This run uses the ASAP7 PDK with modified .lib files. The gates' delay, capacitance and power values were changed, so the results differ from those of the original ASAP7. The other PDK files (.lef, .gds, wire RC) are unchanged.

**src/rtl/mac_sequencer_if.sv**
```systemverilog
// mac_sequencer_if: bram port bundle between the MAC sequencer and its memory
interface mac_sequencer_if #(
  parameter int AW       = 4,
  parameter int WORD_LEN = 8
);
  logic                mem_ena_o;
  logic                mem_wr_ena_o;
  logic [AW-1:0]       mem_rd_addr_1_o;
  logic [AW-1:0]       mem_rd_addr_2_o;
  logic [AW-1:0]       mem_wr_addr_o;
  logic [WORD_LEN-1:0] mem_data_o;
  logic [WORD_LEN-1:0] mem_data_1_i;
  logic [WORD_LEN-1:0] mem_data_2_i;
  modport master (
    output mem_ena_o, mem_wr_ena_o, mem_rd_addr_1_o, mem_rd_addr_2_o, mem_wr_addr_o, mem_data_o,
    input  mem_data_1_i, mem_data_2_i
  );
  modport slave (
    input  mem_ena_o, mem_wr_ena_o, mem_rd_addr_1_o, mem_rd_addr_2_o, mem_wr_addr_o, mem_data_o,
    output mem_data_1_i, mem_data_2_i
  );
endinterface

```
**src/rtl/mac_sequencer.sv**
```systemverilog
// mac_sequencer: streams two bram vectors through a fixed-point MAC and writes back the saturated dot product
module mac_sequencer #(
  parameter int ADDR_LEN  = 16,
  parameter int WORD_LEN  = 8,
  parameter int FRAC_BITS = 4,
  localparam int AW       = $clog2(ADDR_LEN)
) (
  input  logic                clk_i,
  input  logic                rst_i,
  input  logic                start_i,
  input  logic [AW-1:0]       a_base_i,
  input  logic [AW-1:0]       b_base_i,
  input  logic [AW-1:0]       res_addr_i,
  input  logic [AW:0]         len_i,
  output logic                busy_o,
  output logic                done_o,
  output logic [WORD_LEN-1:0] result_o,
  mac_sequencer_if.master     mem
);
  localparam int ACCW = 2*WORD_LEN+AW+1;
  typedef enum logic [2:0] {IDLE, READ, DRAIN, WRITE, DONE} state_t;
  state_t                     state_q, state_d;
  logic [AW-1:0]              a_q, a_d, b_q, b_d, w_q, w_d;
  logic [AW:0]                cnt_q, cnt_d, len_c;
  logic signed [ACCW-1:0]     acc_q, acc_d, sh;
  logic signed [2*WORD_LEN-1:0] prod;
  logic                       vld_q, vld_d, ena_q, ena_d, wr_q, wr_d, busy_q, busy_d, done_q, done_d;
  logic [WORD_LEN-1:0]        data_q, data_d, res_q, res_d, sat;

  function automatic logic [AW-1:0] inc(input logic [AW-1:0] x);
    return x == AW'(ADDR_LEN-1) ? '0 : x + 1'b1;
  endfunction

  // next-state, accumulate and saturate; the write value is taken from acc_d so the last product lands in time
  always_comb begin
    len_c   = len_i > (AW+1)'(ADDR_LEN) ? (AW+1)'(ADDR_LEN) : len_i;
    prod    = $signed(mem.mem_data_1_i) * $signed(mem.mem_data_2_i);
    acc_d   = vld_q ? acc_q + ACCW'(prod) : acc_q;
    sh      = acc_d >>> FRAC_BITS;
    sat     = (&sh[ACCW-1:WORD_LEN-1] || ~|sh[ACCW-1:WORD_LEN-1]) ? sh[WORD_LEN-1:0]
              : {sh[ACCW-1], {(WORD_LEN-1){~sh[ACCW-1]}}};
    state_d = state_q;
    a_d     = a_q;
    b_d     = b_q;
    w_d     = w_q;
    cnt_d   = cnt_q;
    vld_d   = state_q == READ;
    ena_d   = 1'b0;
    wr_d    = 1'b0;
    done_d  = 1'b0;
    data_d  = data_q;
    res_d   = res_q;
    case (state_q)
      IDLE: if (start_i) begin
        a_d     = a_base_i;
        b_d     = b_base_i;
        w_d     = res_addr_i;
        cnt_d   = len_c - 1'b1;
        acc_d   = '0;
        ena_d   = 1'b1;
        wr_d    = len_c == '0;
        data_d  = '0;
        state_d = len_c == '0 ? WRITE : READ;
      end
      READ: begin
        ena_d   = cnt_q != '0;
        state_d = cnt_q == '0 ? DRAIN : READ;
        a_d     = cnt_q == '0 ? a_q : inc(a_q);
        b_d     = cnt_q == '0 ? b_q : inc(b_q);
        cnt_d   = cnt_q == '0 ? cnt_q : cnt_q - 1'b1;
      end
      DRAIN: begin
        ena_d   = 1'b1;
        wr_d    = 1'b1;
        data_d  = sat;
        state_d = WRITE;
      end
      WRITE: begin
        res_d   = data_q;
        done_d  = 1'b1;
        state_d = DONE;
      end
      default: state_d = IDLE;
    endcase
    busy_d = state_d != IDLE;
  end

  // state and registered outputs
  always_ff @(posedge clk_i) begin
    if (rst_i) begin
      state_q <= IDLE;
      a_q     <= '0;
      b_q     <= '0;
      w_q     <= '0;
      cnt_q   <= '0;
      acc_q   <= '0;
      vld_q   <= 1'b0;
      ena_q   <= 1'b0;
      wr_q    <= 1'b0;
      busy_q  <= 1'b0;
      done_q  <= 1'b0;
      data_q  <= '0;
      res_q   <= '0;
    end else begin
      state_q <= state_d;
      a_q     <= a_d;
      b_q     <= b_d;
      w_q     <= w_d;
      cnt_q   <= cnt_d;
      acc_q   <= acc_d;
      vld_q   <= vld_d;
      ena_q   <= ena_d;
      wr_q    <= wr_d;
      busy_q  <= busy_d;
      done_q  <= done_d;
      data_q  <= data_d;
      res_q   <= res_d;
    end
  end

  assign busy_o              = busy_q;
  assign done_o              = done_q;
  assign result_o            = res_q;
  assign mem.mem_ena_o       = ena_q;
  assign mem.mem_wr_ena_o    = wr_q;
  assign mem.mem_rd_addr_1_o = a_q;
  assign mem.mem_rd_addr_2_o = b_q;
  assign mem.mem_wr_addr_o   = w_q;
  assign mem.mem_data_o      = data_q;
endmodule

```
**src/flat_wrapper.sv**
```systemverilog
// flat-port wrapper written by rule: the top's interface ports become plain ports
module mac_sequencer_flat 
#(
  parameter int ADDR_LEN  = 16,
  parameter int WORD_LEN  = 8,
  parameter int FRAC_BITS = 4,
  localparam int AW       = $clog2(ADDR_LEN)
)
  (clk_i, rst_i, start_i, a_base_i, b_base_i, res_addr_i, len_i, busy_o, done_o, result_o, mem_mem_ena_o, mem_mem_wr_ena_o, mem_mem_rd_addr_1_o, mem_mem_rd_addr_2_o, mem_mem_wr_addr_o, mem_mem_data_o, mem_mem_data_1_i, mem_mem_data_2_i);
  mac_sequencer_if #(.AW(4), .WORD_LEN(WORD_LEN)) mem_i ();
  input  logic clk_i;
  input  logic rst_i;
  input  logic start_i;
  input  logic [AW-1:0] a_base_i;
  input  logic [AW-1:0] b_base_i;
  input  logic [AW-1:0] res_addr_i;
  input  logic [AW:0] len_i;
  output logic busy_o;
  output logic done_o;
  output logic [WORD_LEN-1:0] result_o;
  output wire logic [$bits(mem_i.mem_ena_o)-1:0] mem_mem_ena_o;
  output wire logic [$bits(mem_i.mem_wr_ena_o)-1:0] mem_mem_wr_ena_o;
  output wire logic [$bits(mem_i.mem_rd_addr_1_o)-1:0] mem_mem_rd_addr_1_o;
  output wire logic [$bits(mem_i.mem_rd_addr_2_o)-1:0] mem_mem_rd_addr_2_o;
  output wire logic [$bits(mem_i.mem_wr_addr_o)-1:0] mem_mem_wr_addr_o;
  output wire logic [$bits(mem_i.mem_data_o)-1:0] mem_mem_data_o;
  input wire logic [$bits(mem_i.mem_data_1_i)-1:0] mem_mem_data_1_i;
  input wire logic [$bits(mem_i.mem_data_2_i)-1:0] mem_mem_data_2_i;
  assign mem_mem_ena_o = mem_i.mem_ena_o;
  assign mem_mem_wr_ena_o = mem_i.mem_wr_ena_o;
  assign mem_mem_rd_addr_1_o = mem_i.mem_rd_addr_1_o;
  assign mem_mem_rd_addr_2_o = mem_i.mem_rd_addr_2_o;
  assign mem_mem_wr_addr_o = mem_i.mem_wr_addr_o;
  assign mem_mem_data_o = mem_i.mem_data_o;
  assign mem_i.mem_data_1_i = mem_mem_data_1_i;
  assign mem_i.mem_data_2_i = mem_mem_data_2_i;
  mac_sequencer #(.ADDR_LEN(ADDR_LEN), .WORD_LEN(WORD_LEN), .FRAC_BITS(FRAC_BITS)) u_core (.clk_i(clk_i), .rst_i(rst_i), .start_i(start_i), .a_base_i(a_base_i), .b_base_i(b_base_i), .res_addr_i(res_addr_i), .len_i(len_i), .busy_o(busy_o), .done_o(done_o), .result_o(result_o), .mem(mem_i));
endmodule
```
**config.mk**
```make
export PLATFORM = asap7
export DESIGN_NAME = mac_sequencer_flat
export DESIGN_NICKNAME = d
export VERILOG_FILES = /design/src/rtl/mac_sequencer_if.sv /design/src/rtl/mac_sequencer.sv /design/src/flat_wrapper.sv
export SDC_FILE = /design/constraint.sdc
export NUM_CORES = 1
export LEC_CHECK = 0
export BC_NLDM_LIB_FILES = /design/modified/asap7sc7p5t_AO_RVT_FF_nldm_211120.lib /design/modified/asap7sc7p5t_INVBUF_RVT_FF_nldm_220122.lib /design/modified/asap7sc7p5t_OA_RVT_FF_nldm_211120.lib /design/modified/asap7sc7p5t_SIMPLE_RVT_FF_nldm_211120.lib /design/modified/asap7sc7p5t_SEQ_RVT_FF_nldm_220123.lib
export BUFFER_PORTS_ARGS = -buffer_cell BUFx2_ASAP7_75t_R
export CORE_ASPECT_RATIO = 2
export CORE_UTILIZATION = 30
export CORNER = BC
export DETAILED_ROUTE_END_ITERATION = 10
export PLACE_DENSITY = 0.48
export RECOVER_POWER = 25
export SLEW_MARGIN = 10
export SYNTH_ARGS = -nofsm -noshare
export SYNTH_HDL_FRONTEND = slang
export SYNTH_SLANG_ARGS = --single-unit
```
**constraint.sdc**
```tcl
# times in ps, capacitances in fF
create_clock -name clk_i -period 1370 [get_ports clk_i]
set_input_delay 0 -clock clk_i [delete_from_list [all_inputs] [get_ports clk_i]]
set_output_delay 0 -clock clk_i [all_outputs]
set_load 1 [all_outputs]
```
**asap7_excerpts/config.mk**
```make
# Some lines of asap7/config.mk
# The design's config.mk overrides what is set with ?=.
export DONT_USE_CELLS          = *x1p*_ASAP7* *xp*_ASAP7*
export DONT_USE_CELLS          += SDF* ICG*
export MIN_ROUTING_LAYER       ?= M2
export MIN_CLK_ROUTING_LAYER   ?= M4
export MAX_ROUTING_LAYER       ?= M7
```
**asap7_excerpts/tech.lef**
```lef
# Some lines of asap7/lef/asap7_tech_1x_201209.lef
LAYER M2
  TYPE ROUTING ;
  DIRECTION HORIZONTAL ;
  WIDTH 0.018 ;
  PITCH 0.045 0.036 ;
END M2
LAYER M3
  TYPE ROUTING ;
  DIRECTION VERTICAL ;
  PITCH 0.036 ;
  WIDTH 0.018 ;
END M3
LAYER M4
  TYPE ROUTING ;
  DIRECTION HORIZONTAL ;
  PITCH 0.048 ;
  WIDTH 0.024 ;
END M4
LAYER M5
  TYPE ROUTING ;
  DIRECTION VERTICAL ;
  PITCH 0.048 ;
  WIDTH 0.024 ;
END M5
LAYER M6
  TYPE ROUTING ;
  DIRECTION HORIZONTAL ;
  PITCH 0.064 ;
  WIDTH 0.032 ;
END M6
LAYER M7
  TYPE ROUTING ;
  DIRECTION VERTICAL ;
  PITCH 0.064 ;
  WIDTH 0.032 ;
  TYPE ROUTING ;
  DIRECTION VERTICAL ;
END M7
# Some lines of asap7/lef/asap7sc7p5t_28_R_1x_220121a.lef
SITE asap7sc7p5t
  CLASS CORE ;
  SIZE 0.054 BY 0.270 ;
END asap7sc7p5t
```
**asap7_excerpts/setRC.tcl**
```tcl
# Some lines of asap7/setRC.tcl
# kohm/um and fF/um, for estimates until the routed wires are extracted.
set_layer_rc -layer M2 -resistance 4.62311E-02 -capacitance 1.84542E-01
set_layer_rc -layer M3 -resistance 3.63251E-02 -capacitance 1.53955E-01
set_layer_rc -layer M4 -resistance 2.03083E-02 -capacitance 1.89434E-01
set_layer_rc -layer M5 -resistance 1.93005E-02 -capacitance 1.71593E-01
set_layer_rc -layer M6 -resistance 1.18619E-02 -capacitance 1.76146E-01
set_layer_rc -layer M7 -resistance 1.25311E-02 -capacitance 1.47030E-01
set_wire_rc -signal -resistance 3.23151E-02 -capacitance 1.73323E-01
set_wire_rc -clock -resistance 5.13971E-02 -capacitance 1.44549E-01
```
**asap7_excerpts/modified/cells.lib**
```liberty
/* Modified .lib (not the original ASAP7 values) */
/* An excerpt, not the whole library; the values are the modified ones that the flow read. It holds,
   for a selection of cell families, the type with the most total area after synthesis of the first
   run. Some cells of the worst setup path after layout of the first run are included. Delay tables
   are given for some arcs of that path, cut to the rows and columns near its slews and loads. Where
   several tables fit an arc's edges, the slowest sets its delay; tables that set no delay on this
   path are left out. Further tables are examples, with their first few index points only. All files
   have the units and conditions of the first. Everything else is left out. */
/* /design/modified/asap7sc7p5t_AO_RVT_FF_nldm_211120.lib (modified) */
library (asap7sc7p5t_AO_RVT_FF_nldm_211120) {
  delay_model : table_lookup;
  capacitive_load_unit (1,ff);
  leakage_power_unit : "1pW";
  time_unit : "1ps";
  voltage_unit : "1V";
  input_threshold_pct_fall : 50;
  input_threshold_pct_rise : 50;
  nom_voltage : 0.77;
  output_threshold_pct_fall : 50;
  output_threshold_pct_rise : 50;
  slew_lower_threshold_pct_fall : 10;
  slew_lower_threshold_pct_rise : 10;
  slew_upper_threshold_pct_fall : 90;
  slew_upper_threshold_pct_rise : 90;
  lu_table_template (delay_template_7x7_x1) {
    variable_1 : input_net_transition;
    variable_2 : total_output_net_capacitance;
  }
  cell (AO211x2_ASAP7_75t_R) {
    area : 0.23328;
    pin (Y) {
      direction : output;
      function : "(A1 * A2) + (B) + (C)";
      max_capacitance : 92.16;
      timing () {
        related_pin : "C";
        timing_sense : positive_unate;
        timing_type : combinational;
        when : "(A1 * !A2 * !B)";
        cell_fall (delay_template_7x7_x1) {
          index_1 ("10, 20, 40");
          index_2 ("1.44, 2.88, 5.76, 11.52");
          values ( \
            "25.2742, 28.8917, 34.9731, 45.479", \
            "29.192, 32.7864, 38.7569, 49.269", \
            "34.7635, 38.4775, 44.5952, 55.373" \
          );
        }
      }
    }
    pin (A1) {
      direction : input;
      capacitance : 1.15889;
      rise_capacitance : 1.14082;
      fall_capacitance : 1.15889;
    }
    pin (A2) {
      direction : input;
      capacitance : 1.09815;
      rise_capacitance : 1.08772;
      fall_capacitance : 1.09815;
    }
    pin (B) {
      direction : input;
      capacitance : 1.04839;
      rise_capacitance : 1.03062;
      fall_capacitance : 1.04839;
    }
    pin (C) {
      direction : input;
      capacitance : 1.09512;
      rise_capacitance : 1.09512;
      fall_capacitance : 1.09278;
    }
  }
  cell (AO21x1_ASAP7_75t_R) {
    area : 0.08748;
    leakage_power () {
      value : 55.7703;
    }
    pin (Y) {
      direction : output;
      function : "(A1 * A2) + (B)";
      max_capacitance : 46.08;
    }
    pin (A1) {
      direction : input;
      capacitance : 0.719209;
      rise_capacitance : 0.719209;
      fall_capacitance : 0.709453;
    }
    pin (A2) {
      direction : input;
      capacitance : 0.735641;
      rise_capacitance : 0.735641;
      fall_capacitance : 0.735441;
    }
    pin (B) {
      direction : input;
      capacitance : 0.735977;
      rise_capacitance : 0.727109;
      fall_capacitance : 0.735977;
    }
  }
}
/* /design/modified/asap7sc7p5t_INVBUF_RVT_FF_nldm_220122.lib (modified) */
library (asap7sc7p5t_INVBUF_RVT_FF_nldm_211120) {
  lu_table_template (delay_template_7x7_x1) {
    variable_1 : input_net_transition;
    variable_2 : total_output_net_capacitance;
  }
  cell (BUFx2_ASAP7_75t_R) {
    area : 0.0729;
    leakage_power () {
      value : 51.3174;
    }
    pin (Y) {
      direction : output;
      function : "A";
      max_capacitance : 92.16;
      timing () {
        related_pin : "A";
        timing_sense : positive_unate;
        timing_type : combinational;
        cell_rise (delay_template_7x7_x1) {
          index_1 ("5, 10, 20");
          index_2 ("1.44, 2.88, 5.76");
          values ( \
            "15.9129, 18.7808, 23.8662", \
            "17.825, 20.6856, 25.774", \
            "21.2135, 24.0562, 29.1318" \
          );
        }
      }
    }
    pin (A) {
      direction : input;
      capacitance : 0.640517;
      rise_capacitance : 0.640517;
      fall_capacitance : 0.640144;
    }
  }
  cell (INVx1_ASAP7_75t_R) {
    area : 0.04374;
    leakage_power () {
      value : 30.0069;
    }
    pin (Y) {
      direction : output;
      function : "!A";
      max_capacitance : 46.08;
      timing () {
        related_pin : "A";
        timing_sense : negative_unate;
        timing_type : combinational;
        cell_fall (delay_template_7x7_x1) {
          index_1 ("40, 80, 160");
          index_2 ("0.72, 1.44, 2.88");
          values ( \
            "15.8967, 22.1284, 31.7803", \
            "19.7304, 28.0925, 40.8357", \
            "23.8745, 35.0283, 52.1269" \
          );
        }
      }
    }
    pin (A) {
      direction : input;
      capacitance : 0.738413;
      rise_capacitance : 0.738372;
      fall_capacitance : 0.738413;
    }
  }
}
/* /design/modified/asap7sc7p5t_OA_RVT_FF_nldm_211120.lib (modified) */
library (asap7sc7p5t_OA_RVT_FF_nldm_211120) {
  lu_table_template (delay_template_7x7_x1) {
    variable_1 : input_net_transition;
    variable_2 : total_output_net_capacitance;
  }
  cell (OA211x2_ASAP7_75t_R) {
    area : 0.11664;
    leakage_power () {
      value : 58.2311;
    }
    pin (Y) {
      direction : output;
      function : "(A1 * B * C) + (A2 * B * C)";
      max_capacitance : 92.16;
      timing () {
        related_pin : "C";
        timing_sense : positive_unate;
        timing_type : combinational;
        when : "(A1 * A2 * B)";
        cell_fall (delay_template_7x7_x1) {
          index_1 ("10, 20, 40");
          index_2 ("1.44, 2.88");
          values ( \
            "25.5168, 28.1136", \
            "28.4367, 31.0378", \
            "34.7509, 37.3538" \
          );
        }
      }
    }
    pin (A1) {
      direction : input;
      capacitance : 0.416698;
      rise_capacitance : 0.413212;
      fall_capacitance : 0.416698;
    }
    pin (A2) {
      direction : input;
      capacitance : 0.439223;
      rise_capacitance : 0.438952;
      fall_capacitance : 0.439223;
    }
    pin (B) {
      direction : input;
      capacitance : 0.336503;
      rise_capacitance : 0.336503;
      fall_capacitance : 0.331324;
    }
    pin (C) {
      direction : input;
      capacitance : 0.344391;
      rise_capacitance : 0.344391;
      fall_capacitance : 0.338139;
    }
  }
}
/* /design/modified/asap7sc7p5t_SIMPLE_RVT_FF_nldm_211120.lib (modified) */
library (asap7sc7p5t_SIMPLE_RVT_FF_nldm_250407) {
  lu_table_template (delay_template_7x7) {
    variable_1 : input_net_transition;
    variable_2 : total_output_net_capacitance;
  }
  power_lut_template (power_template_7x7) {
    variable_1 : input_transition_time;
    variable_2 : total_output_net_capacitance;
  }
  cell (AND2x2_ASAP7_75t_R) {
    area : 0.08748;
    cell_leakage_power : 54.8337;
    leakage_power () {
      value : 54.8337;
    }
    pin (Y) {
      direction : output;
      function : "(A * B)";
      max_capacitance : 92.16;
    }
    pin (A) {
      direction : input;
      capacitance : 0.616424;
      rise_capacitance : 0.616424;
      fall_capacitance : 0.604117;
    }
    pin (B) {
      direction : input;
      capacitance : 0.628942;
      rise_capacitance : 0.627992;
      fall_capacitance : 0.628942;
    }
  }
  cell (AND3x1_ASAP7_75t_R) {
    area : 0.08748;
    pin (Y) {
      direction : output;
      function : "(A * B * C)";
      max_capacitance : 46.08;
      timing () {
        related_pin : "B";
        timing_sense : positive_unate;
        timing_type : combinational;
        cell_fall (delay_template_7x7) {
          index_1 ("40, 80, 160");
          index_2 ("0.72, 1.44");
          values ( \
            "31.8148, 35.2769", \
            "40.2154, 43.9108", \
            "51.5536, 55.687" \
          );
        }
      }
    }
    pin (A) {
      direction : input;
      capacitance : 0.712121;
      rise_capacitance : 0.71114;
      fall_capacitance : 0.712121;
    }
    pin (B) {
      direction : input;
      capacitance : 0.667567;
      rise_capacitance : 0.667567;
      fall_capacitance : 0.655391;
    }
    pin (C) {
      direction : input;
      capacitance : 0.703505;
      rise_capacitance : 0.703505;
      fall_capacitance : 0.690491;
    }
  }
  cell (FAx1_ASAP7_75t_R) {
    area : 0.20412;
    cell_leakage_power : 103.255;
    leakage_power () {
      value : 103.255;
    }
    pin (CON) {
      direction : output;
      function : "(!A * !B) + (!A * !CI) + (!B * !CI)";
      max_capacitance : 46.08;
      timing () {
        related_pin : "B";
        timing_sense : negative_unate;
        timing_type : combinational;
        when : "(!A * CI)";
        cell_rise (delay_template_7x7) {
          index_1 ("10, 20, 40");
          index_2 ("0.72, 1.44, 2.88");
          values ( \
            "17.7831, 22.026, 30.2401", \
            "20.9987, 25.2408, 33.514", \
            "26.7007, 31.7136, 40.3204" \
          );
        }
      }
      internal_power () {
        related_pin : "CI";
        rise_power (power_template_7x7) {
          index_1 ("5, 10");
          index_2 ("0.72, 1.44");
          values ( \
            "0.783676, 0.789074", \
            "0.772144, 0.780607" \
          );
        }
      }
    }
    pin (SN) {
      direction : output;
      function : "(A * B * !CI) + (A * !B * CI) + (!A * B * CI) + (!A * !B * !CI)";
      max_capacitance : 46.08;
    }
    pin (A) {
      direction : input;
      capacitance : 1.79809;
      rise_capacitance : 1.79809;
      fall_capacitance : 1.79643;
    }
    pin (B) {
      direction : input;
      capacitance : 1.97294;
      rise_capacitance : 1.97006;
      fall_capacitance : 1.97294;
    }
    pin (CI) {
      direction : input;
      capacitance : 1.45314;
      rise_capacitance : 1.45116;
      fall_capacitance : 1.45314;
    }
  }
  cell (NAND2x1_ASAP7_75t_R) {
    area : 0.08748;
    cell_leakage_power : 54.7671;
    leakage_power () {
      value : 54.7671;
    }
    pin (Y) {
      direction : output;
      function : "(!A) + (!B)";
      max_capacitance : 46.08;
      timing () {
        related_pin : "A";
        timing_sense : negative_unate;
        timing_type : combinational;
        cell_rise (delay_template_7x7) {
          index_1 ("5, 10, 20");
          index_2 ("0.72, 1.44, 2.88");
          values ( \
            "8.76308, 11.0256, 15.4237", \
            "10.6152, 12.8913, 17.3193", \
            "13.8926, 16.6007, 21.2033" \
          );
        }
      }
    }
    pin (A) {
      direction : input;
      capacitance : 0.927923;
      rise_capacitance : 0.927923;
      fall_capacitance : 0.898967;
    }
    pin (B) {
      direction : input;
      capacitance : 0.929273;
      rise_capacitance : 0.927888;
      fall_capacitance : 0.929273;
    }
  }
  cell (NOR2x1_ASAP7_75t_R) {
    area : 0.08748;
    cell_leakage_power : 46.7904;
    leakage_power () {
      value : 46.7904;
    }
    pin (Y) {
      direction : output;
      function : "(!A * !B)";
      max_capacitance : 46.08;
      timing () {
        related_pin : "A";
        timing_sense : negative_unate;
        timing_type : combinational;
        cell_fall (delay_template_7x7) {
          index_1 ("40, 80");
          index_2 ("1.44, 2.88");
          values ( \
            "16.5303, 21.4097", \
            "21.4853, 27.9274" \
          );
        }
      }
    }
    pin (A) {
      direction : input;
      capacitance : 1.1657;
      rise_capacitance : 1.12644;
      fall_capacitance : 1.1657;
    }
    pin (B) {
      direction : input;
      capacitance : 1.18148;
      rise_capacitance : 1.18148;
      fall_capacitance : 1.17939;
    }
  }
  cell (OR2x2_ASAP7_75t_R) {
    area : 0.08748;
    cell_leakage_power : 49.1275;
    leakage_power () {
      value : 49.1275;
    }
    pin (Y) {
      direction : output;
      function : "(A) + (B)";
      max_capacitance : 92.16;
    }
    pin (A) {
      direction : input;
      capacitance : 0.620049;
      rise_capacitance : 0.606432;
      fall_capacitance : 0.620049;
    }
    pin (B) {
      direction : input;
      capacitance : 0.617805;
      rise_capacitance : 0.617805;
      fall_capacitance : 0.617189;
    }
  }
  cell (OR4x1_ASAP7_75t_R) {
    area : 0.10206;
    pin (Y) {
      direction : output;
      function : "(A) + (B) + (C) + (D)";
      max_capacitance : 46.08;
      timing () {
        related_pin : "A";
        timing_sense : positive_unate;
        timing_type : combinational;
        cell_fall (delay_template_7x7) {
          index_1 ("5, 10");
          index_2 ("0.72, 1.44, 2.88, 5.76");
          values ( \
            "19.9638, 22.6087, 26.9413, 34.2274", \
            "20.9292, 23.5777, 27.9005, 35.1861" \
          );
        }
      }
    }
    pin (A) {
      direction : input;
      capacitance : 0.709484;
      rise_capacitance : 0.709484;
      fall_capacitance : 0.70781;
    }
    pin (B) {
      direction : input;
      capacitance : 0.662737;
      rise_capacitance : 0.650316;
      fall_capacitance : 0.662737;
    }
    pin (C) {
      direction : input;
      capacitance : 0.661321;
      rise_capacitance : 0.647639;
      fall_capacitance : 0.661321;
    }
    pin (D) {
      direction : input;
      capacitance : 0.680878;
      rise_capacitance : 0.666004;
      fall_capacitance : 0.680878;
    }
  }
  cell (XNOR2x2_ASAP7_75t_R) {
    area : 0.16038;
    cell_leakage_power : 114.23;
    leakage_power () {
      value : 114.23;
    }
    pin (Y) {
      direction : output;
      function : "(A * B) + (!A * !B)";
      max_capacitance : 92.16;
      internal_power () {
        related_pin : "B";
        rise_power (power_template_7x7) {
          index_1 ("5, 10");
          index_2 ("1.44, 2.88, 5.76");
          values ( \
            "1.06345, 1.08023, 1.09447", \
            "1.05329, 1.06906, 1.08418" \
          );
        }
      }
    }
    pin (A) {
      direction : input;
      capacitance : 1.13635;
      rise_capacitance : 1.12962;
      fall_capacitance : 1.13635;
    }
    pin (B) {
      direction : input;
      capacitance : 1.06506;
      rise_capacitance : 1.06506;
      fall_capacitance : 0.964128;
    }
  }
  cell (XOR2x2_ASAP7_75t_R) {
    area : 0.16038;
    pin (Y) {
      direction : output;
      function : "(A * !B) + (!A * B)";
      max_capacitance : 92.16;
      timing () {
        related_pin : "A";
        timing_sense : positive_unate;
        timing_type : combinational;
        when : "!B";
        cell_fall (delay_template_7x7) {
          index_1 ("40, 80");
          index_2 ("1.44, 2.88");
          values ( \
            "34.3445, 37.487", \
            "43.4175, 46.6944" \
          );
        }
      }
    }
    pin (A) {
      direction : input;
      capacitance : 1.04562;
      rise_capacitance : 0.964655;
      fall_capacitance : 1.04562;
    }
    pin (B) {
      direction : input;
      capacitance : 1.13583;
      rise_capacitance : 1.13583;
      fall_capacitance : 1.12896;
    }
  }
}
/* /design/modified/asap7sc7p5t_SEQ_RVT_FF_nldm_220123.lib (modified) */
library (asap7sc7p5t_SEQ_RVT_FF_nldm_220123) {
  lu_table_template (delay_template_7x7) {
    variable_1 : input_net_transition;
    variable_2 : total_output_net_capacitance;
  }
  power_lut_template (passive_power_template_7x1) {
    variable_1 : input_transition_time;
  }
  cell (DFFHQNx1_ASAP7_75t_R) {
    area : 0.2916;
    leakage_power () {
      value : 72.335;
    }
    pin (QN) {
      direction : output;
      function : "IQN";
      max_capacitance : 46.08;
      timing () {
        related_pin : "CLK";
        timing_sense : non_unate;
        timing_type : rising_edge;
        cell_fall (delay_template_7x7) {
          index_1 ("5, 10, 20");
          index_2 ("1.44, 2.88");
          values ( \
            "44.7362, 51.9569", \
            "46.6464, 53.8687", \
            "50.0414, 57.2561" \
          );
        }
      }
    }
    pin (CLK) {
      direction : input;
      capacitance : 0.464589;
      rise_capacitance : 0.46053;
      fall_capacitance : 0.464589;
      internal_power () {
        when : "(!D * !QN)";
        fall_power (passive_power_template_7x1) {
          index_1 ("5, 10");
          values ( \
            "0.70074, 0.695084" \
          );
        }
      }
    }
    pin (D) {
      direction : input;
      capacitance : 0.553001;
      rise_capacitance : 0.553001;
      fall_capacitance : 0.551138;
    }
    ff (IQN,IQNN) {
      clocked_on : "CLK";
      next_state : "!D";
    }
  }
}
```
(results with the modified .lib)
== Yosys cells after proc, flatten, opt, wreduce, memory -nomap -nowiden ==
Index checks and enable logic that the tools add are counted.
Storage, ports and cells
  bits in registers: 62
  output and inout bits: 32
Cells by class
  $add $sub $neg: 5
  $mul: 1
  $lt $le $gt $ge: 1
  eq/ne operators: 7
  mux-type cells: 27
  bitwise operators: 1
  reduce and logical (&&, ||, !) cells: 14
Operators by type and width (count)
  two-way mux 21 bit: 3
  two-way mux 4 bit: 6
  adder 21 x 16 -> 21 bit: 1
  multiplier 8 x 8 -> 16 bit: 1
  two-way mux 8 bit: 2
  case mux 4 bit (2 select lines): 2
  case mux 8 bit (2 select lines): 1
  two-way mux 5 bit: 3
  case mux 3 bit (4 select lines): 1
  logical NOT 5 bit: 2
  case mux 5 bit (2 select lines): 1
  AND reduction 10 bit: 1
  OR reduction 10 bit: 1
  subtractor 5 x 1 -> 5 bit (second input constant): 2
  adder 4 x 1 -> 4 bit (second input constant): 2
  equality test 4 bit (second input constant): 2
  equality test 3 x 2 -> 1 bit (second input constant): 2
  greater-than comparator 5 bit (second input constant): 1
  nonzero test 5 bit: 1
  two-way mux 2 bit: 2
  inequality test 2 bit (second input constant): 2
  AND reduction 2 bit: 2
  nonzero test 2 bit: 2
  equality test 3 x 1 -> 1 bit (second input constant): 1
  10 further kinds: 12

== Longest topological paths before layout ==
Gate-level depths: netlist of the first run.
  depth in word-level cells: 8
  mapped depth: 28
  gate-level depth less buffers: 26

== Least setup slack after synthesis of the first run ==
Ideal clock, no wire load.
  path kind: reg2reg
  start point: reg u_core.acc_q[5]
  end point: reg u_core.data_q[4] (netlist: u_core.mem.mem_data_o[4])
  data arrival time: 822.5 ps
  data required time: 1351.8 ps
  slack: 529.3 ps
  cell stages (with the launch flop): 28
  path buffers: 1
  clock period less this slack: 840.7 ps
  cell sequence: DFFHQNx1 -> INVx1 -> FAx1 -> INVx1 -> FAx1 -> XOR2x2 -> FAx1 -> INVx1 -> AND3x1 -> NOR2x1 -> FAx1 -> INVx1 -> FAx1 -> INVx1 -> FAx1 -> INVx1 -> OA211x2 -> AO221x1 -> OA211x2 -> OR4x1 -> OA211x2 -> AO211x2 -> AND4x1 -> AO221x1 -> BUFx2 -> AND3x1 -> OR4x1 -> OAI21x1
Between the ends
  cells in the longest elaborated chain, start to end: 7
  elaborated cells between the ends (all ways): 9
RTL lines
  from (decl): line mac_sequencer.sv:25  | logic signed [ACCW-1:0] acc_q, acc_d, sh;
  from (signal assigned): line mac_sequencer.sv:96  | acc_q <= '0;
  from (signal assigned): line mac_sequencer.sv:110  | acc_q <= acc_d;
  adder 21 x 16 -> 21 bit *: line mac_sequencer.sv:38  | acc_d = vld_q ? acc_q + ACCW'(prod) : acc_q;
  two-way mux 21 bit *: line mac_sequencer.sv:38
  OR reduction 10 bit: line mac_sequencer.sv:40  | sat = (&sh[ACCW-1:WORD_LEN-1] || ~|sh[ACCW-1:WORD_LEN-1]) ? sh[WORD_LEN-1:0]
  logical NOT 1 bit: line mac_sequencer.sv:40
  logical OR 1 bit: line mac_sequencer.sv:40
  two-way mux 8 bit *: line mac_sequencer.sv:40
  case mux 8 bit (2 select lines) *: line mac_sequencer.sv:53  | case (state_q)
  to (signal assigned): line mac_sequencer.sv:116  | data_q <= data_d;
  to (decl): line mac_sequencer.sv:28  | logic [WORD_LEN-1:0] data_q, data_d, res_q, res_d, sat;
Mark *: on every way between the ends. The rest lies on a longest branch, timed or not.
A chain may end at the register's enable or synchronous reset.

== Final worst setup path of the first run ==
  start point: reg u_core.acc_q[5]
  end point: reg u_core.data_q[6] (netlist: u_core.mem.mem_data_o[6])
Same word-level chain as after synthesis.

== Cells and area after synthesis of the first run, for the excerpt's cell types ==
Cells by type
  DFFHQNx1: count 61, area 17.788 um^2
  FAx1: count 66, area 13.472 um^2
  XNOR2x2: count 52, area 8.340 um^2
  INVx1: count 159, area 6.955 um^2
  AND2x2: count 65, area 5.686 um^2
  NAND2x1: count 63, area 5.511 um^2
  XOR2x2: count 30, area 4.811 um^2
  NOR2x1: count 51, area 4.461 um^2
  BUFx2: count 49, area 3.572 um^2
  OA211x2: count 30, area 3.499 um^2
  AO21x1: count 36, area 3.149 um^2
  AND3x1: count 34, area 2.974 um^2
  OR2x2: count 24, area 2.100 um^2
  OR4x1: count 15, area 1.531 um^2
  AO211x2: count 4, area 0.933 um^2
  types not in the excerpt (27): count 149, area 18.269 um^2
  all cells: count 888, area 103.051 um^2

== Worst setup path after layout of the first run, arc by arc ==
Extracted parasitics: loads include the wires, and delays are computed at the effective capacitance, not at the whole load.
Launch
  path kind: reg2reg
  clock arrival at the launching flip-flop: 51.4 ps
Arc by arc
  DFFHQNx1: pins CLK -> QN, transitions rise -> fall, wire delay to the input 0.0 ps, input transition 13.6 ps, fanout 2, load 1.48 fF, arc delay 48.0 ps
  INVx1: pins A -> Y, transitions fall -> rise, wire delay to the input 0.1 ps, input transition 21.9 ps, fanout 1, load 2.45 fF, arc delay 25.6 ps
  FAx1: pins A -> SN, transitions rise -> fall, wire delay to the input 0.5 ps, input transition 33.9 ps, fanout 1, load 0.92 fF, arc delay 39.0 ps
  INVx1: pins A -> Y, transitions fall -> rise, wire delay to the input 0.1 ps, input transition 27.8 ps, fanout 1, load 1.52 fF, arc delay 22.6 ps
  FAx1: pins CI -> SN, transitions rise -> fall, wire delay to the input 0.1 ps, input transition 27.5 ps, fanout 2, load 2.38 fF, arc delay 58.4 ps
  XOR2x2: pins A -> Y, transitions fall -> fall, wire delay to the input 0.2 ps, input transition 55.7 ps, fanout 1, load 2.06 fF, arc delay 39.2 ps
  FAx1: pins B -> CON, transitions fall -> rise, wire delay to the input 0.1 ps, input transition 13.6 ps, fanout 2, load 2.20 fF, arc delay 27.5 ps
  FAx1: pins CON -> SN, transitions rise -> fall, wire delay to the input 0.0 ps, input transition 46.7 ps, fanout 1, load 0.94 fF, arc delay 17.0 ps
  INVx1: pins A -> Y, transitions fall -> rise, wire delay to the input 0.1 ps, input transition 29.5 ps, fanout 2, load 2.30 fF, arc delay 28.0 ps
  AND3x1: pins B -> Y, transitions rise -> rise, wire delay to the input 0.1 ps, input transition 35.7 ps, fanout 2, load 3.09 fF, arc delay 49.7 ps
  NOR2x1: pins A -> Y, transitions rise -> fall, wire delay to the input 0.2 ps, input transition 40.1 ps, fanout 1, load 2.08 fF, arc delay 18.7 ps
  FAx1: pins B -> CON, transitions fall -> rise, wire delay to the input 0.1 ps, input transition 21.1 ps, fanout 1, load 0.76 fF, arc delay 21.6 ps
  [4 not listed]
  INVx1: pins A -> Y, transitions rise -> fall, wire delay to the input 0.1 ps, input transition 65.9 ps, fanout 1, load 0.44 fF, arc delay 15.4 ps
  OA211x2: pins C -> Y, transitions fall -> fall, wire delay to the input 0.0 ps, input transition 21.9 ps, fanout 1, load 0.70 fF, arc delay 27.7 ps
  AO221x1: pins C -> Y, transitions fall -> fall, wire delay to the input 0.1 ps, input transition 8.7 ps, fanout 3, load 2.23 fF, arc delay 38.7 ps
  OA211x2: pins C -> Y, transitions fall -> fall, wire delay to the input 0.1 ps, input transition 23.9 ps, fanout 1, load 0.77 fF, arc delay 28.4 ps
  OR4x1: pins A -> Y, transitions fall -> fall, wire delay to the input 0.1 ps, input transition 8.4 ps, fanout 3, load 2.79 fF, arc delay 27.1 ps
  OA211x2: pins B -> Y, transitions fall -> fall, wire delay to the input 0.4 ps, input transition 19.2 ps, fanout 3, load 3.06 fF, arc delay 29.5 ps
  AO211x2: pins C -> Y, transitions fall -> fall, wire delay to the input 0.2 ps, input transition 13.7 ps, fanout 4, load 4.12 fF, arc delay 32.5 ps
  AND4x1: pins C -> Y, transitions fall -> fall, wire delay to the input 0.7 ps, input transition 22.7 ps, fanout 1, load 0.79 fF, arc delay 28.5 ps
  AO221x1: pins C -> Y, transitions fall -> fall, wire delay to the input 0.1 ps, input transition 13.3 ps, fanout 15, load 11.48 fF, arc delay 72.1 ps
  AND3x1: pins B -> Y, transitions fall -> fall, wire delay to the input 1.7 ps, input transition 93.8 ps, fanout 1, load 0.77 fF, arc delay 42.4 ps
  OR4x1: pins D -> Y, transitions fall -> fall, wire delay to the input 0.1 ps, input transition 14.0 ps, fanout 1, load 1.27 fF, arc delay 26.7 ps
  OAI21x1: pins B -> Y, transitions fall -> rise, wire delay to the input 0.2 ps, input transition 12.4 ps, fanout 1, load 0.62 fF, arc delay 5.3 ps
At the end point
  data arrival time: 929.5 ps
  data required time: 1410.8 ps
  slack: 481.3 ps

(results with the modified .lib)
==> results of run 1 <==
## worst paths after layout
path,slack [ps],start,to
worst max-delay path,481,u_core.acc_q[5],u_core.mem.mem_data_o[6]
worst min-delay path,6,rst_i,u_core.mem.mem_wr_ena_o
worst max register to register,481,u_core.acc_q[5],u_core.mem.mem_data_o[6]
worst min register to register,45,u_core.mem.mem_data_o[4],u_core.mem.mem_data_o[4]
## metal layers
metal / global-route usage (%) / share of wire [%] / up-vias
M1: - / - / 2786
M2: 11.3 / 29 / 4020
M3: 19.2 / 65 / 190
M4: 1.13 / 2.8 / 60
M5: 1.89 / 3.1 / 0
M6: 0 / 0 / 0
M7: 0 / 0 / -
## power by group
group          internal [W]  switching [W]  total [W]
Clock             0.0000298      0.0000299  0.0000597
Combinational      0.000365       0.000352   0.000717
Sequential        0.0000980      0.0000172   0.000115
## synthesized netlist by cell type
cell type,count
AND2x2,65
AND2x4,1
AND3x1,34
AND3x2,1
AND4x1,5
AND5x1,2
AO211x2,4
AO21x1,36
AO21x2,1
AO221x1,7
AO22x1,7
AO32x1,2
AOI211x1,5
AOI21x1,15
AOI221x1,2
AOI22x1,3
BUFx2,49
BUFx4f,1
BUFx6f,1
DFFHQNx1,61
FAx1,66
INVx1,159
MAJx2,17
NAND2x1,63
NAND3x1,1
NOR2x1,51
NOR2x2,1
OA211x2,30
OA21x2,27
OA221x2,1
OA22x2,1
OA31x2,2
OAI21x1,21
OAI22x1,2
OR2x2,24
OR3x1,17
OR4x1,15
OR5x1,2
XNOR2x1,2
XNOR2x2,52
XOR2x1,2
XOR2x2,30
## worst max-delay path, delay by kind of cell (launching register included)
kind	cells	cell delay, ps
compound gates	7	234
xor+xnor	1	39
fa+ha+maj	6	222
buf+inv	6	136
flops	1	48
simple gates	6	193
## logic make-up (layout without fill, tap and decap cells)
| group | count (synthesis) | count (layout) | synth area share (%) |
|---|---|---|---|
| fa+ha+maj | 83 | 83 | 15.2 |
| xor+xnor | 86 | 86 | 13.4 |
| buf+inv | 210 | 265 | 10.5 |
| flops | 61 | 61 | 17.3 |
| simple gates | 282 | 282 | 24.5 |
| compound gates | 166 | 166 | 19.1 |
## sequential cells by signal (all words and copies together), names as in the netlist
| signal | flops |
|---|---|
| u_core.mem.mem_wr_ena_o | 1 |
| u_core.mem.mem_ena_o | 1 |
| u_core.state_q | 3 |
| u_core.mem.mem_rd_addr_1_o | 4 |
| u_core.acc_q | 21 |
| u_core.mem.mem_data_o | 8 |
| u_core.cnt_q | 5 |
| u_core.mem.mem_wr_addr_o | 4 |
| u_core.result_o | 8 |
| u_core.vld_q | 1 |
| u_core.mem.mem_rd_addr_2_o | 4 |
| u_core.busy_o | 1 |
## metrics by stage
stage	utilization, %	std cells	worst slack, ps	hold slack [ps]	area (µm²)
floorplan	-	888	529	9.75	103
global placement	32.5	1101	478	30.2	110
detailed placement	32.5	1101	472	30.8	110
CTS	33.5	1135	481	3.14	114
global route	33.5	1135	441	6.42	114
finish	33.5	1135	481	5.80	114
## layout make-up
class	count	area, µm²
clock buffers	9	1.57
well taps	192	5.60
repair buffers	90	6.63
fillers	1686	225
multi-input cells	617	74.5
flip-flops and latches	61	17.8
clock inverters	7	0.539
inverters	159	6.95
## repair_timing
item | 4_1_cts | 5_1_grt
hold endpoints to repair | 23 | 0
setup endpoints to repair | 0 | 0
hold buffers | 18 | 0
==> reports/metrics.cfg, run 1 <==
[run_status]
status = complete, no violations

[yosys]
netlist.area_leader.share_pct = 17.3
synth.largest_area_cell = DFFHQNx1
syn_avg_cell_area_um2 = 0.116
synth_top_cells_by_area = DFFHQNx1 17%, FAx1 13%, XNOR2x2 8.1%
ys_seq_area_share_pct = 17.3
synth_warnings = 1
syn_nets = 990
synth_cell_type_count = 42
syn_area_um2 = 103
ys_ff_latch = 61
syn_inst = 888

[cells_and_area]
layout_commonest_cell = INVx1
drive_gt1_share_pct = 38.5
antenna_cells = 0
nets = 1040
synthToLayoutAreaGrowth_pct = 10.2
layout_common_cells = 159 x INVx1, 85 x BUFx2, 66 x FAx1

[route]
route.antenna.remaining_nets = 0
drt-pass1-iter-count = 3
post_drt_wl_per_cell_um = 2.14
wl_m2_um = 696
drtIter0Drc = 122
wl_um = 2420
drc = 0
vias = 7056
dr_wl_m3_um = 1580
routed_via_density = 6.22
wl_m4_um = 68

[min_path]
hold_class = in -> reg
hold_depth = 4

[critical_path]
crit_path_max_fanout = 15
slowest_stage = AO221x1
cp.arrival_ps = 929
start_kind = flip-flop
cp-end-kind = flip-flop
reg2reg_depth = 26
cpPeakStageDelay_ps = 72
required_ps = 1411
critPathKind = reg -> reg

[clock_network]
post_cts.repair.setup_buffers = 0
cts_buffers = 9
clkLatencyLatePin_ps = 53
cts_max_level = 3
cts_tree = built
cts_max_path_buffers = 2
cts.sinks = 61
clkTransAtPathRegs_ps = 14
clk_root_buffer_cell = BUFx8
cts-resized-gates = 0

[die]
initial_core_util_pct = 30.4
dieWidth_um = 15.1
die_h_um = 28.2
die_area_um2 = 426
pin_count = 68
placementRows = 96
core_area_um2 = 339

[global_route]
track_usage_pct = 7.14
grt_pass1_vias = 7235
grt_remaining_overflow = 0
grt_max_degree = 29
grt_pass1_wl_um = 3790

[timing]
period_needed_ps = 889
fmax_mhz = 1130
finClkSkew_ps = 3.83
rsz0062_at_grt = false
maxSlewViolCount = 0
setup_viol = 0
fin_crit_sh_pct = 64.9
finalHoldViolCount = 0
setup_tns_ps = 0
relSlewSlack_pct = 46.8
worst_pin_slew_ps = 170

[power_and_ir_drop]
leakage_nw = 50.1
total_power_w = 0.000892
ir_drop_mv = 1.82
power_density_mw_per_mm2 = 7860

[job]
max_cap_viol_count = 0

[placement]
globalplace.congestion = 0.563
dp_hpwl_um = 2000
port_buffers = 67

Note: power is estimated with default switching activity, not from simulation.
==> inputs of run 2 (changes only) <==
--- a/config.mk
+++ b/config.mk
@@ -11,7 +11,7 @@
 export CORE_UTILIZATION = 30
 export CORNER = BC
 export DETAILED_ROUTE_END_ITERATION = 10
-export PLACE_DENSITY = 0.48
+export PLACE_DENSITY = 0.49
 export RECOVER_POWER = 25
 export SLEW_MARGIN = 10
 export SYNTH_ARGS = -nofsm -noshare
==> constraint.sdc (replaced) <==
# times in ps, capacitances in fF
create_clock -name clk_i -period 745 [get_ports clk_i]
set_input_delay 0 -clock clk_i [delete_from_list [all_inputs] [get_ports clk_i]]
set_output_delay 0 -clock clk_i [all_outputs]
set_load 1 [all_outputs]
(results with the modified .lib)
==> run 2 against run 1 <==
Effect of this change: the flow now finishes with violations (setup timing); clock-buffer cell count is 1 higher; routed wire length is 4.0% higher; register-to-register slack worse by 540 ps; critical path type unchanged; first-iteration DRC count is 3.3% higher; global-route usage is 0.18 points higher; critical path depth is 1 higher; worst setup slack worse by 540 ps; core utilization is 3.2 points higher; clock skew is 0.15 ps lower.
==> reports/metrics.cfg, run 2 (same netlist as run 1, synthesis figures left out) <==
[timing]
worst_slack_ps = -57.8
rsz0062_at_grt = true
setup_viol = 10
relSlewSlack_pct = 38.1
finClkSkew_ps = 3.68
fin_crit_sh_pct = 108
fmax_mhz = 1250
finalHoldViolCount = 0
period_needed_ps = 803
maxSlewViolCount = 0
worst_pin_slew_ps = 198

[power_and_ir_drop]
power_density_mw_per_mm2 = 14800
pwr-share-clk_pct = 6.3
p_int_w = 0.00106
p_comb_share_pct = 82.1
leakage_nw = 55.9
p_sw_w = 0.000784
total_power_w = 0.00184
ir_drop_mv = 3.42
switching_share_pct = 42.6
p_seq_share_pct = 11.6

[min_path]
hp-start = rst_i
hold_depth = 4
whs_endpoint = u_core.mem.mem_rd_addr_2_o[0]
hold_class = in -> reg

[route]
routed_via_density = 6.01
drc = 0
wl_m2_um = 723
drtIter0Drc = 126
wl_m4_um = 89
vias = 7534
route.antenna.remaining_nets = 0
drt-pass1-iter-count = 3
dr_wl_m3_um = 1660
wl_um = 2520
post_drt_wl_per_cell_um = 2.01

[clock_network]
cts_tree = built
clkTransAtPathRegs_ps = 15
clk_root_buffer_cell = BUFx8
cts_max_level = 3
cts.sinks = 61
cts_max_path_buffers = 2
clkLatencyLatePin_ps = 53
cts_buffers = 9

[global_route]
grt_pass1_vias = 7738
grt_remaining_overflow = 0
grt_max_degree = 27
track_usage_pct = 7.32
busiest_layer = M3
grtUsagem2_pct = 11.2
m4_usage_pct = 1.44
use_m3_pct = 20.2
grt_pass1_wl_um = 3890

[cells_and_area]
layout_common_cells = 158 x INVx1, 119 x BUFx3, 84 x BUFx2
layout_commonest_cell = INVx1
largest_reg_flops = 21
antenna_cells = 0
final_area_um2 = 124
nets = 1158
drive_gt1_share_pct = 45.7
synthToLayoutAreaGrowth_pct = 20.8
top_register = u_core.acc_q
fin_util_pct = 36.7

[critical_path]
required_ps = 785
critPathKind = reg -> reg
r2r_start = u_core.acc_q[5]
start_kind = flip-flop
cp-end-kind = flip-flop
crit_path_max_fanout = 8
reg2reg_depth = 27
rrSetupSlack_ps = -58
cp.arrival_ps = 843
reg2reg_to = u_core.mem.mem_data_o[6]

[die]
core_area_um2 = 339
die_area_um2 = 426
initial_core_util_pct = 30.4
dieWidth_um = 15.1
die_h_um = 28.2
pin_count = 68
placementRows = 96

[job]
max_cap_viol_count = 0

[placement]
dpl-instance-area_um2 = 120
port_buffers = 67
globalplace.congestion = 0.571
dp_hpwl_um = 2140

[run_status]
status = finished with violations
violations = setup timing

==> run 2: layout make-up <==
cell class,count,area [µm²]
tap,192,5.60
clock buffer,10,1.75
clock inverter,6,0.496
inverter,159,6.97
timing repair buffer,207,17.1
sequential,61,17.8
fill,1806,214
multi-input combinational,618,74.7
==> run 2: repair_timing <==
item | in CTS | in global routing
hold endpoints to repair | 22 | 0
resized for setup | 1 | 0
endpoints found under the setup margin | 10 | 11
hold buffers | 17 | 0
pin swaps | 29 | 3
cloned | 1 | 0
setup buffers | 4 | 1
==> run 2: power by group through the flow <==
stage               Sequential, W  Clock, W  Combinational [W]
floorplan                0.000212         0            0.00120
global placement         0.000217         0            0.00150
detailed placement       0.000217         0            0.00151
CTS                      0.000213  0.000118            0.00152
global route             0.000215  0.000122            0.00157
finish                   0.000213  0.000116            0.00151
==> run 2: routing by layer <==
layer  vias to the layer above  part of all wire (%)
M7                           -                     0
M5                           0                   1.9
M1                        3026                     -
M6                           0                     0
M2                        4267                    29
M4                          54                   3.5
M3                         187                    66
==> run 2: per-stage QoR <==
step / TNS (ps) / cells / hold WS [ps] / setup WS (ps)
2_1_floorplan: -582 / 888 / 9.75 / -72.8
3_3_place_gp: -685 / 1214 / 30.8 / -79.1
3_5_place_dp: -708 / 1214 / 30.7 / -81.0
4_1_cts: -480 / 1252 / 3.14 / -58.3
5_1_grt: -829 / 1253 / 5.79 / -89.7
6_report: -488 / 1253 / 5.47 / -57.8
==> run 2: worst max path at each step <==
stage | startpoint | to | slack (ps)
finish | u_core.acc_q[5] | u_core.mem.mem_data_o[6] | -58
floorplan | u_core.acc_q[5] | u_core.mem.mem_data_o[4] | -73
detailed placement | u_core.acc_q[5] | u_core.mem.mem_data_o[3] | -81
global route | u_core.acc_q[5] | u_core.mem.mem_data_o[0] | -90
global placement | u_core.acc_q[5] | u_core.mem.mem_data_o[3] | -79
CTS | u_core.acc_q[5] | u_core.mem.mem_data_o[6] | -58
==> run 2: critical path: stages, from the launching register on <==
cell and delay, ps:
DFFHQNx1 52, INVx2 18, FAx1 34, INVx1 22, FAx1 38, BUFx3 24, XOR2x2 25, FAx1 41
INVx1 23, AND3x2 44, NOR2x1 13, FAx1 19, INVx1 22, FAx1 22, INVx1 24, FAx1 30
INVx1 15, OA211x2 26, AO221x1 37, OA211x2 26, OR4x1 29, OA211x2 28, AO211x2 27, AND4x1 30
AO221x2 57, AND3x1 32, OR4x1 26, OAI21x1 5
==> inputs of run 3 (changes only) <==
--- a/config.mk
+++ b/config.mk
@@ -7,12 +7,14 @@
 export LEC_CHECK = 0
 export BC_NLDM_LIB_FILES = /design/modified/asap7sc7p5t_AO_RVT_FF_nldm_211120.lib /design/modified/asap7sc7p5t_INVBUF_RVT_FF_nldm_220122.lib /design/modified/asap7sc7p5t_OA_RVT_FF_nldm_211120.lib /design/modified/asap7sc7p5t_SIMPLE_RVT_FF_nldm_211120.lib /design/modified/asap7sc7p5t_SEQ_RVT_FF_nldm_220123.lib
 export BUFFER_PORTS_ARGS = -buffer_cell BUFx2_ASAP7_75t_R
+export CAP_MARGIN = 30
 export CORE_ASPECT_RATIO = 2
 export CORE_UTILIZATION = 30
 export CORNER = BC
 export DETAILED_ROUTE_END_ITERATION = 10
 export PLACE_DENSITY = 0.49
 export RECOVER_POWER = 25
+export REMOVE_ABC_BUFFERS = 1
 export SLEW_MARGIN = 10
 export SYNTH_ARGS = -nofsm -noshare
 export SYNTH_HDL_FRONTEND = slang
(results with the modified .lib)
==> run 3 against run 2 <==
Effect of this change: the flow still finishes with violations (setup timing); sequential power up 2%; power is 2.0% lower; die area did not move; clock skew is 0.76 ps higher; critical path type unchanged; critical endpoint is now u_core.mem.mem_data_o[5]; highest routed layer unchanged.
==> reports/metrics.cfg, run 3 (same netlist as run 1, synthesis figures left out) <==
[critical_path]
start_kind = flip-flop
rrSetupSlack_ps = -64
reg2reg_to = u_core.mem.mem_data_o[5]
critPathKind = reg -> reg
cpPeakStageDelay_ps = 51
reg2reg_depth = 28
timing.critical_path.mode_cell = FAx1
r2r_start = u_core.acc_q[5]
slowest_stage = DFFHQNx1
required_ps = 786
crit_path_max_fanout = 15
cp-end-kind = flip-flop
cp.arrival_ps = 850

[cells_and_area]
fin_util_pct = 36.3
multi_input_comb_area_um2 = 74.5
antenna_cells = 0
layout_commonest_cell = INVx1
drive_gt1_share_pct = 44.4
fillers = 1777
regArea_um2 = 17.8
nets = 1139
largest_reg_flops = 21
synthToLayoutAreaGrowth_pct = 19.2
layout_common_cells = 158 x INVx1, 99 x BUFx3, 84 x BUFx2
top_register = u_core.acc_q

[route]
routed_via_density = 5.97
route.antenna.remaining_nets = 0
drc = 0
drtIter0Drc = 95
post_drt_wl_per_cell_um = 2.00
drt-pass1-iter-count = 3
wl_um = 2460
vias = 7370

[timing]
period_needed_ps = 809
worst_pin_slew_ps = 229
finalHoldViolCount = 0
finClkSkew_ps = 4.44
fin_crit_sh_pct = 109
relSlewSlack_pct = 28.3
maxSlewViolCount = 0
fmax_mhz = 1240
rsz0062_at_grt = true
setup_tns_ps = -559
setup_viol = 10
worst_slack_ps = -63.8
fin_hold_ws_ps = 5.61

[run_status]
violations = setup timing
status = finished with violations

[clock_network]
cts_max_path_buffers = 2
clkTransAtPathRegs_ps = 16
cts_buffers = 9
clk_root_buffer_cell = BUFx8
clkLatencyLatePin_ps = 54
cts.sinks = 61
cts_max_level = 3
cts_tree = built

[global_route]
grt_pass1_vias = 7639
grt_pass1_wl_um = 3820
grt_remaining_overflow = 0
grt_max_degree = 30
track_usage_pct = 7.18

[die]
placementRows = 96
pin_count = 68
initial_core_util_pct = 30.4
die_h_um = 28.2
core_area_um2 = 339
die_area_um2 = 426
dieWidth_um = 15.1

[min_path]
hold_depth = 3
whs_endpoint = u_core.mem.mem_wr_addr_o[2]
hp-start = start_i
hold_class = in -> reg

[power_and_ir_drop]
power_density_mw_per_mm2 = 14700
ir_drop_mv = 3.46
leakage_nw = 55.1
total_power_w = 0.00180

[placement]
port_buffers = 67
globalplace.congestion = 0.559
dp_hpwl_um = 2110

[job]
max_cap_viol_count = 0

-- run 3: changes by cell type in the layout (fill, tap and decap cells not counted), sizes merged --
cell	delta
BUF	-18
AO221	-1
-- run 3: per-layer routing --
layer	global-route usage, %	wire length [µm]
M2	11.1	702
M3	19.6	1610
M4	1.11	78
M5	1.86	66
M6	0	0
M7	0	0
-- run 3: power by group --
group | switching (W) | internal, W
Clock | 0.0000549 | 0.0000601
Combinational | 0.000682 | 0.000789
Sequential | 0.0000369 | 0.000180
Total | 0.000773 | 0.00103
-- run 3: repair_timing --
item                                   4_1_cts  5_1_grt
gates resized for setup                      2        0
hold buffers                                17        0
pin swaps                                   17        5
setup buffers                                4        0
endpoints found under the hold margin       22        0
setup endpoints to repair                   10       11
-- run 3: per-stage QoR --
stage / instance area [µm²] / std cells / setup WS (ps)
3_5_place_dp: 119 / 1197 / -87.2
6_report: 123 / 1234 / -63.8
4_1_cts: 123 / 1234 / -70.9
3_3_place_gp: 119 / 1197 / -84.1
5_1_grt: 123 / 1234 / -103
2_1_floorplan: 99.2 / 837 / -95.4
-- run 3: critical path, delay by kind of cell (launching register included) --
kind	cells	cell delay, ps
AO/OA/AOI/OAI	7	192
XOR/XNOR	1	24
adder cells (fa/ha/maj)	6	184
buffers and inverters	8	177
flip-flops	1	51
AND/OR/NAND/NOR	6	163
-- run 3: cell type report --
cell class                 count  share of cell area, %
clock buffer                  10                   1.42
clock inverter                 6                  0.404
inverter                     159                   5.68
multi-input combinational    617                   60.7
sequential                    61                   14.5
tap                          192                   4.56
timing repair buffer         189                   12.8
-- run 3: how the worst max path moves through the flow --
| stage | end | startpoint | cells past startpoint |
|---|---|---|---|
| 4_1_cts | u_core.mem.mem_data_o[0] | u_core.acc_q[5] | 28 |
| 3_3_place_gp | u_core.mem.mem_data_o[3] | u_core.acc_q[5] | 28 |
| 5_1_grt | u_core.mem.mem_data_o[5] | u_core.acc_q[5] | 28 |
| 3_5_place_dp | u_core.mem.mem_data_o[2] | u_core.acc_q[5] | 28 |
| 6_report | u_core.mem.mem_data_o[5] | u_core.acc_q[5] | 28 |
| 2_1_floorplan | u_core.mem.mem_data_o[6] | u_core.acc_q[5] | 26 |
